===== config.mk =====
export PLATFORM = ihp-sg13g2
export DESIGN_NAME = updown_dir_ctrl
export DESIGN_NICKNAME = d
export VERILOG_FILES = /design/src/rtl/updown_dir_ctrl.sv
export SDC_FILE = /design/constraint.sdc
export NUM_CORES = 1
export LEC_CHECK = 0
export BUFFER_PORTS_ARGS = -buffer_cell sg13g2_buf_4
export CAP_MARGIN = 20
export CORE_AREA = 35 35 98 101
export CTS_CLUSTER_DIAMETER = 100
export DETAILED_ROUTE_END_ITERATION = 8
export DIE_AREA = 0 0 133 136
export GPL_TIMING_DRIVEN = 0
export SLEW_MARGIN = 20
export SYNTH_ARGS = -nofsm -noshare
export SYNTH_HDL_FRONTEND = slang
export SYNTH_SLANG_ARGS = --single-unit

===== constraint.sdc =====
create_clock -name clk -period 0.9 [get_ports clk]
set_clock_uncertainty 0.05 [all_clocks]
set_input_delay 0.27 -clock clk [delete_from_list [all_inputs] [get_ports clk]]
set_output_delay 0.27 -clock clk [all_outputs]
set_load 0.01 [all_outputs]

===== src/rtl/updown_dir_ctrl.sv =====
// Direction controller for the ripple up/down counter.
// Filters count feedback, debounces a toggle button, ping-pongs at limits.
module updown_dir_ctrl #(
  parameter int WIDTH           = 4,
  parameter int MIN_VAL         = 0,
  parameter int MAX_VAL         = 15,
  parameter int DEBOUNCE_CYCLES = 4
) (
  input  logic             clk,
  input  logic             reset,
  input  logic             btn,
  input  logic             auto_en,
  input  logic [WIDTH-1:0] count_in,
  output logic             up,
  output logic [WIDTH-1:0] count_sync,
  output logic             dir_change,
  output logic             btn_event
);

  localparam int DW =
    (DEBOUNCE_CYCLES > 1) ? $clog2(DEBOUNCE_CYCLES) : 1;
  localparam logic [WIDTH-1:0] MINV  = WIDTH'(MIN_VAL);
  localparam logic [WIDTH-1:0] MAXV  = WIDTH'(MAX_VAL);
  localparam logic [DW-1:0]    DLAST = DW'(DEBOUNCE_CYCLES - 1);

  typedef enum logic {
    S_UP,
    S_DOWN
  } state_t;

  state_t           state;
  logic [WIDTH-1:0] s1;
  logic [WIDTH-1:0] s2;
  logic             b1;
  logic             b2;
  logic             deb;
  logic [DW-1:0]    dcnt;
  logic             at_max;
  logic             at_min;
  logic             flip;

  assign at_max = auto_en && (count_sync == MAXV);
  assign at_min = auto_en && (count_sync == MINV);
  // Each state only watches its own limit, so a held limit never re-toggles.
  assign flip   = btn_event ||
                  ((state == S_UP) ? at_max : at_min);

  assign up = (state == S_UP);

  always_ff @(posedge clk) begin
    if (reset) begin
      s1         <= '0;
      s2         <= '0;
      count_sync <= '0;
    end else begin
      s1 <= count_in;
      s2 <= s1;
      if (s1 == s2)
        count_sync <= s1;
    end
  end

  always_ff @(posedge clk) begin
    if (reset) begin
      b1        <= 1'b0;
      b2        <= 1'b0;
      deb       <= 1'b0;
      dcnt      <= '0;
      btn_event <= 1'b0;
    end else begin
      b1        <= btn;
      b2        <= b1;
      btn_event <= 1'b0;
      if (b2 == deb) begin
        dcnt <= '0;
      end else if (dcnt == DLAST) begin
        deb       <= b2;
        dcnt      <= '0;
        btn_event <= b2;
      end else begin
        dcnt <= dcnt + DW'(1);
      end
    end
  end

  always_ff @(posedge clk) begin
    if (reset) begin
      state      <= S_UP;
      dir_change <= 1'b0;
    end else begin
      dir_change <= flip;
      if (flip)
        state <= (state == S_UP) ? S_DOWN : S_UP;
    end
  end

endmodule

Yosys cells after proc, flatten, opt, wreduce, memory -nomap -nowiden

Index checks and enable logic that the tools add are counted.

Logic and storage cells: 27
RAM bits: 0
Bits of input ports: 8
ROM bits: 0
Latch bits: 0
Bits in registers: 20
Memories kept: 0

Shift operators: 0
Bitwise gates (word level): 3
Div/mod/pow operators: 0
Reductions and logical operators: 7
$lt $le $gt $ge: 0
Add/sub/neg operators: 1
Mux-type cells: 2
Equal/unequal tests: 4
$mul: 0

Operators with widths:

| operator              | number |
|---|---|
| $reduce_or A3 Y1      | 2 |
| $eq A4 B4 Y1          | 1 |
| $eq A4 B4 Y1 const B  | 1 |
| $logic_not A4 Y1      | 1 |
| $not A1 Y1            | 3 |
| $add A2 B1 Y2 const B | 1 |
| $eq A2 B2 Y1 const B  | 1 |
| $logic_and A1 B1 Y1   | 2 |
| $mux W1               | 2 |
| $reduce_and A2 Y1     | 1 |
| $eq A1 B1 Y1          | 1 |
| $logic_or A1 B1 Y1    | 1 |

Longest topological paths before layout

Gate-level depths: netlist of the first run.

Depth after elaboration: 4
Depth in mapped cells: 4
Depth with buffers taken out: 4

Worst setup path after synthesis of the first run

Ideal clock, no wire load.

Path kind: register -> register
Start point: register s1[3]
End point: register count_sync[2]
Buffers on the path: 0
Setup time: 126 ps
Slack: 21 ps
Data arrival time: 703 ps
Period minus slack after synthesis: 879 ps
Stages on the path, launching flop included: 5
Cells stage by stage: dfrbpq_1 > xor2_1 > nor4_2 > nand2b_1 > a21oi_1

Word-level cells in the longest chain between the ends: 1

Ends and longest elaborated chain:

| item                   | line | source |
|---|---|---|
| start, declared        | 32   | `logic [WIDTH-1:0] s1;` |
| start signal, assigned | 56   | `s1 <= count_in;` |
| $eq A4 B4 Y1           | 58   | `if (s1 == s2)` |
| end signal, assigned   | 54   | `count_sync <= '0;` |
| end signal, assigned   | 59   | `count_sync <= s1;` |
| end, declared          | 15   | `output logic [WIDTH-1:0] count_sync,` |

No other way between the ends.
A chain may end at the register's enable or synchronous reset.

Worst setup path after layout of the first run

Start point: register s1[3]
End point: register count_sync[3]

Word-level cells in the longest chain between the ends: 1

Ends and longest elaborated chain:

| item         | line |
|---|---|
| $eq A4 B4 Y1 | 58 |

Several ways; a longest one is shown, not always the timed one.

==> run summary, run 1 <==
Critical path peak fanout: 4
RSZ-0062 raised after global routing: true
Sw frac: 14.77%
Netlist Area Pre-Place: 1486 um2
NetSw: 243.0 uW
Vias per cell: 4.695
Wire per inst: 19.77 um
Hold Violations, Final: 0
CP Capture Type: flop
Worst hold path type: in2reg
Tapcell Cnt: 0
DR pass1 iterations: 4
Int Power: 1402 uW
Share of cells above drive strength 1: 31.36%
Metal2 WL: 1111 um
Worst skew pair latency: 0.19 ns
VDD IR max: 4.328 mV
Top cell type's share of synthesized area: 65.93%
Buffers on Ports: 13
Max_cap viols: 0
Comb power frac: 6.3%
Startpoint types: flop
Final wirelength: 2333 um
FF/Latch Area: 996.1 um2
Slew @ Worst Pin: 0.1742 ns
Detail Route Metal3 WL: 1199 um
Leakage power: 0.1255 uW
CTS sink cnt: 20
Synth Area per Inst: 20.36 um2
DRT iter0 DRCs: 21
Area Growth Syn to Fin: 32.60%
Drt drc: 0
CP required: 0.93 ns
Initial antenna violation count: 0
Die extent in x: 133 um
Sequential share of power: 75.7%
Metal4 Wirelength: 22 um
Die height: 136 um
FILL cells: 209
Placement-stage cell area: 1827 um2
Routability congestion estimate from global placement: 0.5039
Register area share after synthesis: 65.93%
Ys Warns: 1
Clock power frac: 18.0%
DRT antenna net count: 0
Failing checks: negative setup slack
Fin crit period: 0.9030 ns
Pwr dens: 834.9 nW/um2
Final period util: 100.3%
Setup TNS Final: -0.002955 ns
Total GRT Usage: 1.893%
Fin nets: 128
TritonCTS buffer count: 5
Final setup fails: 1
Crit path DAT: 0.93 ns
Post-synth top cells: dfrbpq_1 (20), nor2b_1 (10), a21oi_1 (6), nand2_1 (6), nand2b_1 (6)
Synth top area cells: dfrbpq_1 (66%), nor2b_1 (6.1%), xor2_1 (3.9%)
Cells after Synth: 73
FF+latch count, synth: 20
Root Driver: buf_2
Synth area leader: dfrbpq_1
Io pins: 15
Core area: 3803 um2
Slew margin rel.: 93.05%
GR Overflow Total: 0
Dpl hpwl: 1771 um
Final Max Tran Viols: 0
Most common cell in the netlist: dfrbpq_1
Most common flop cell mapped by yosys: dfrbpq_1
Max-fanout violation count: 0
Htree depth: 2
Row cnt: 16
Status: finished, violations left
Clk slew on worst S/H paths: 0.06 ns
Vias in the first global route: 599
Full die area: 18,090 um2
CP Class: reg2reg
Synth unique cells: 18
Multi-input gate area: 506.2 um2
Clock buffer depth: 2
Initial Util: 39.07%
Hold buffer count at CTS: 0
CTS tree: built
Vias: 554
ANT cells: 0
Design Area, Final: 1970 um2
Largest net degree at the start of global routing: 9
Fmax: 1107 MHz
First-pass GRT wire length: 3571 um
Setup ws final: -0.002955 ns
[cells by family after synthesis]
group                  after synthesis  share of synthesized area, %
XOR/XNOR                             6                         5.861
flip-flops                          20                         65.93
AND/OR/NAND/NOR                     36                         22.34
other                                1                        0.4884
AO/OA/AOI/OAI                        6                         3.663
buffers and inverters                4                         1.709
[power by group through the flow]
stage / logic [uW] / clock network, uW / registers (uW)
finish: 104 / 295 / 1250
CTS: 95.8 / 298 / 1240
detailed placement: 89.5 / 0 / 1260
global placement: 85.7 / 0 / 1260
floorplan: 55.2 / 0 / 1260
global route: 116 / 338 / 1240
[worst max-delay path, stage by stage (launching register included)]
cell,delay (ns)
dfrbpq_2,0.20
xor2_1,0.11
nor4_2,0.16
buf_2,0.13
nand2b_1,0.09
a21oi_2,0.05
[sequential cells by signal (all words and copies together) (netlist names), 2 cells and up]
signal	count
s2	4
dcnt	2
count_sync	4
s1	4
[through the flow]
step	hold slack [ns]	std cells	power (uW)	setup slack [ns]	util, %
floorplan	0.1964	92	1312	0.02051	-
global placement	0.1986	105	1344	-0.06864	47.66
detailed placement	0.1989	107	1349	-0.09062	48.04
CTS	0.1562	114	1635	0.003943	49.86
global route	0.1380	118	1698	-0.05981	51.81
finish	0.1599	118	1645	-0.002955	51.81
[metal layers]
layer	part of all wire, %	global-route usage [%]	up-vias
Metal1	-	-	326
Metal2	48	3.727	222
Metal3	51	3.811	6
Metal4	0.94	0	0
Metal5	0	0	-
[layout make-up]
cell class                 count  area share (%)
multi-input combinational     48           25.69
timing repair buffer          21           12.71
buffer                         2          0.7366
tie                           20           7.366
sequential                    20           50.55
inverter                       2          0.6446
clock buffer                   5           2.302
[placed cells by master, fill, tap and decap left out]
cell / synthesis / routed
a21oi_1: 6 / 4
a21oi_2: 0 / 2
and2_1: 3 / 3
buf_1: 2 / 8
buf_2: 0 / 7
buf_4: 0 / 13
dfrbpq_1: 20 / 11
dfrbpq_2: 0 / 9
inv_1: 2 / 1
inv_2: 0 / 1
nand2_1: 6 / 3
nand2_2: 0 / 3
nand2b_1: 6 / 6
nand3_1: 1 / 1
nand4_1: 1 / 1
nor2_1: 2 / 2
nor2b_1: 10 / 10
nor3_1: 2 / 2
nor4_1: 3 / 2
nor4_2: 1 / 2
or2_1: 1 / 1
tiehi: 1 / 20
xnor2_1: 2 / 2
xor2_1: 4 / 4
[worst paths after layout]
path          from             to  slack [ns]  depth (start not counted)
max          s1[3]  count_sync[3]      -0.003                          5
min          reset             b1        0.16                          2
max reg2reg  s1[3]  count_sync[3]      -0.003                          5
min reg2reg     b1             b2        0.21                          1
[repair_timing]
item / in CTS / in global routing
pin swaps: 1 / 6
setup buffers: 2 / 4
resized for setup: 3 / 13
setup endpoints to repair: 5 / 9
Power figures use the tool's default switching activity.
==> inputs of run 2 (changes only) <==
--- a/config.mk
+++ b/config.mk
@@ -12,6 +12,7 @@
 export DETAILED_ROUTE_END_ITERATION = 8
 export DIE_AREA = 0 0 133 136
 export GPL_TIMING_DRIVEN = 0
+export SKIP_CTS_REPAIR_TIMING = 1
 export SLEW_MARGIN = 20
 export SYNTH_ARGS = -nofsm -noshare
 export SYNTH_HDL_FRONTEND = slang
==> constraint.sdc (replaced) <==
create_clock -name clk -period 1.1 [get_ports clk]
set_clock_uncertainty 0.05 [all_clocks]
set_input_delay 0.33 -clock clk [delete_from_list [all_inputs] [get_ports clk]]
set_output_delay 0.33 -clock clk [all_outputs]
set_load 0.01 [all_outputs]
==> run 2 against run 1 <==
The run now ends clean. Routed wire length down 4.2%. Worst hold slack better by 0.054 ns. Die area did not move. Setup slack better by 0.11 ns. Critical path depth shrank 1. Final cell count fell by 5.1%. Clock power fell by 20%. Critical path type unchanged. Largest cell class unchanged. Largest power group unchanged.
==> run summary, run 2 (synthesis gave the netlist of run 1 again) <==
Initial antenna violation count: 0
Final setup fails: 0
Crit path DAT: 1.01 ns
Die height: 136 um
CP required: 1.12 ns
DRT antenna net count: 0
Htree depth: 2
Wire per inst: 19.96 um
CTS tree: built
Max_cap viols: 0
Vias in the first global route: 583
Core area: 3803 um2
GR Overflow Total: 0
Initial Util: 39.07%
TritonCTS buffer count: 5
Total GRT Usage: 1.876%
Setup TNS Final: 0 ns
Pwr dens: 706.0 nW/um2
Tapcell Cnt: 0
Fin crit period: 0.9907 ns
Startpoint types: flop
Status: completed
DRT iter0 DRCs: 17
CP Capture Type: flop
Die extent in x: 133 um
Final Max Tran Viols: 0
Fin nets: 122
Max-fanout violation count: 0
VDD IR max: 3.185 mV
Hold Violations, Final: 0
Slew @ Worst Pin: 0.3061 ns
Clock buffer depth: 2
Worst skew pair latency: 0.19 ns
Final period util: 90.06%
Dpl hpwl: 1771 um
Critical path peak fanout: 8
Row cnt: 16
Routability congestion estimate from global placement: 0.5039
Slew margin rel.: 87.79%
Fmax: 1009 MHz
Most frequent cells in the layout: dfrbpq_1 (20), tiehi (20), buf_4 (13)
Root Driver: buf_2
R2r setup slk: 0.11 ns
Clk slew on worst S/H paths: 0.06 ns
Full die area: 18,090 um2
Biggest regs: count_sync x4, s1 x4, s2 x4
First-pass GRT wire length: 3528 um
Vias per cell: 4.714
Share of cells above drive strength 1: 16.96%
Area Growth Syn to Fin: 26.01%
Total power: 1322 uW
Io pins: 15
CTS sink cnt: 20
Vias: 528
DR pass1 iterations: 4
Drt drc: 0
Leakage power: 0.1298 uW
CP Class: reg2reg
Buffers on Ports: 13
Worst hold path type: reg2reg
FILL cells: 220
RSZ-0062 raised after global routing: false
Largest net degree at the start of global routing: 9
Final wirelength: 2236 um
ANT cells: 0
[run 2: path summary, 6_finish.rpt]
kind         startpoint             to  depth (start not counted)
max               s1[3]  count_sync[3]                          4
min                  b1             b2                          1
max reg2reg       s1[3]  count_sync[3]                          4
min reg2reg          b1             b2                          1
[run 2: layout make-up]
| type | instances | area [um2] | area share [%] |
|---|---|---|---|
| timing repair buffer | 15 | 203.2 | 10.85 |
| sequential | 20 | 979.8 | 52.33 |
| inverter | 2 | 10.89 | 0.5814 |
| tie | 20 | 145.2 | 7.752 |
| buffer | 2 | 14.52 | 0.7752 |
| multi-input combinational | 48 | 473.6 | 25.29 |
| clock buffer | 5 | 45.36 | 2.422 |
[run 2: worst max-delay path, cell delays in order, from the launching register on]
cell and delay, ns:
dfrbpq_1 0.20, xor2_1 0.12, nor4_2 0.31, nand2b_1 0.14, a21oi_1 0.06
[run 2: metal layers]
metal	vias up	track usage, %	routed length (um)
Metal1	315	-	-
Metal5	-	0	0
Metal3	4	3.752	1183
Metal2	209	3.727	1031
Metal4	0	0	21
[run 2: where the power goes]
group          switching (uW)  total, uW  internal, uW
sequential               10.7       1010          1000
combinational            31.0       72.6          41.6
clock                     145        235          90.3
total                     186       1320          1140
[run 2: stage by stage]
stage	instances	utilization (%)	hold slack (ns)	area, um2	setup slack (ns)
floorplan	92	-	0.1964	1624	0.2205
global placement	105	47.66	0.1986	1813	0.1314
finish	112	49.24	0.2140	1872	0.1093
global route	112	49.24	0.1980	1872	0.01318
CTS	112	49.24	0.2148	1872	0.09210
detailed placement	107	48.04	0.1989	1827	0.1094
==> inputs of run 3 (changes only) <==
--- a/config.mk
+++ b/config.mk
@@ -12,6 +12,7 @@
 export DETAILED_ROUTE_END_ITERATION = 8
 export DIE_AREA = 0 0 133 136
 export GPL_TIMING_DRIVEN = 0
+export PLACE_DENSITY = 0.63
 export SKIP_CTS_REPAIR_TIMING = 1
 export SLEW_MARGIN = 20
 export SYNTH_ARGS = -nofsm -noshare
==> run 3 against run 2 <==
Clock-buffer cell count unchanged. Maximum frequency up 1.4%. Clock power about the same. Via count down 0.57%. Sequential cell count unchanged. First-iteration DRC count down 35%. Total power about the same. Routed wire length up 4.2%. Sequential power about the same. Final cell count unchanged. Worst hold slack better by 0.0053 ns. Critical path type unchanged. Critical endpoint unchanged.
==> run summary, run 3 (synthesis gave the netlist of run 1 again) <==
Status: completed
Drt drc: 0
Setup TNS Final: 0 ns
Final setup fails: 0
Metal2 WL: 1109 um
CP Capture Type: flop
Initial antenna violation count: 0
TritonCTS buffer count: 5
CTS sink cnt: 20
Max-fanout violation count: 0
Htree depth: 2
Worst skew pair latency: 0.19 ns
Full die area: 18,090 um2
Vias: 525
Vias in the first global route: 549
Fin nets: 122
DRT antenna net count: 0
Max_cap viols: 0
DRT iter0 DRCs: 11
Core area: 3803 um2
Final Max Tran Viols: 0
Fmax: 1024 MHz
GR Overflow Total: 0
Slew @ Worst Pin: 0.2906 ns
Area Growth Syn to Fin: 26.01%
Clk slew on worst S/H paths: 0.06 ns
Critical path peak fanout: 8
Final core utilization: 49.24%
Slowest stage cell, crit path: nor4_2
Startpoint types: flop
Top Metal Used: Metal4
CP required: 1.12 ns
Hold Violations, Final: 0
Detail Route Metal3 WL: 1207 um
Final period util: 88.80%
Fin crit period: 0.9768 ns
Clock buffer depth: 2
Crit path DAT: 1.00 ns
Largest net degree at the start of global routing: 9
Buffers on Ports: 13
Biggest regs: count_sync x4, s1 x4, s2 x4
Wire per inst: 20.80 um
Leakage power: 0.1294 uW
Io pins: 15
ANT cells: 0
CTS tree: built
Max incr delay on CP: 0.29 ns
Total GRT Usage: 1.932%
Share of cells above drive strength 1: 16.96%
Vias per cell: 4.688
Dpl hpwl: 1893 um
DR pass1 iterations: 4
Metal4 Wirelength: 13 um
First-pass GRT wire length: 3578 um
VDD IR max: 2.940 mV
Slew margin rel.: 88.41%
Die extent in x: 133 um
Most frequent cells in the layout: dfrbpq_1 (20), tiehi (20), buf_4 (13)
Critical-path cell list: xor2_1 > nor4_2 > nand2b_1 > a21oi_1
Row cnt: 16
Initial Util: 39.07%
Root Driver: buf_2
Routability congestion estimate from global placement: 0.4899
Tapcell Cnt: 0
Die height: 136 um
Pwr dens: 706.2 nW/um2
Worst hold path type: reg2reg
RSZ-0062 raised after global routing: false
Final wirelength: 2330 um
CP Class: reg2reg
[run 3: metal layers]
| metal | up-vias | track usage, % |
|---|---|---|
| Metal1 | 313 | - |
| Metal2 | 208 | 4.234 |
| Metal3 | 4 | 3.557 |
| Metal4 | 0 | 0 |
| Metal5 | - | 0 |
[run 3: critical path, delay by kind of cell, from the launching register on]
kind	cells	cell delay [ns]
DFF	1	0.20
xor gates and xnor gates	1	0.12
AOI/OAI and AO/OA	1	0.06
and+or+nand+nor	2	0.43
[run 3: area by class of cell]
cell class	instances	area, um2
plain buffers	2	14.52
multi-input cells	48	473.6
clock buffers	5	45.36
repair buffers	15	203.2
fillers	222	1931
flip-flops and latches	20	979.8
inverters	2	10.89
tie cells	20	145.2
[run 3: path summary, 6_finish.rpt]
path                            startpoint       endpoint  slack (ns)  depth (start not counted)
worst max register to register       s1[3]  count_sync[3]        0.12                          4
worst min register to register          b1             b2        0.22                          1
worst max-delay path                 s1[3]  count_sync[3]        0.12                          4
worst min-delay path                    b1             b2        0.22                          1
[run 3: metrics by stage]
step	total power (uW)	area [um2]	hold slack [ns]	setup slack, ns	std cells
floorplan	1073	1624	0.1964	0.2205	92
global placement	1100	1813	0.1984	0.1272	105
detailed placement	1104	1827	0.2081	0.07914	107
CTS	1336	1872	0.2204	0.09960	112
global route	1365	1872	0.2136	0.008311	112
finish	1322	1872	0.2193	0.1232	112
[run 3: power by group]
part | switching (uW) | internal [uW]
logic | 31.5 | 41.6
clock network | 145 | 90.4
registers | 10.5 | 1000
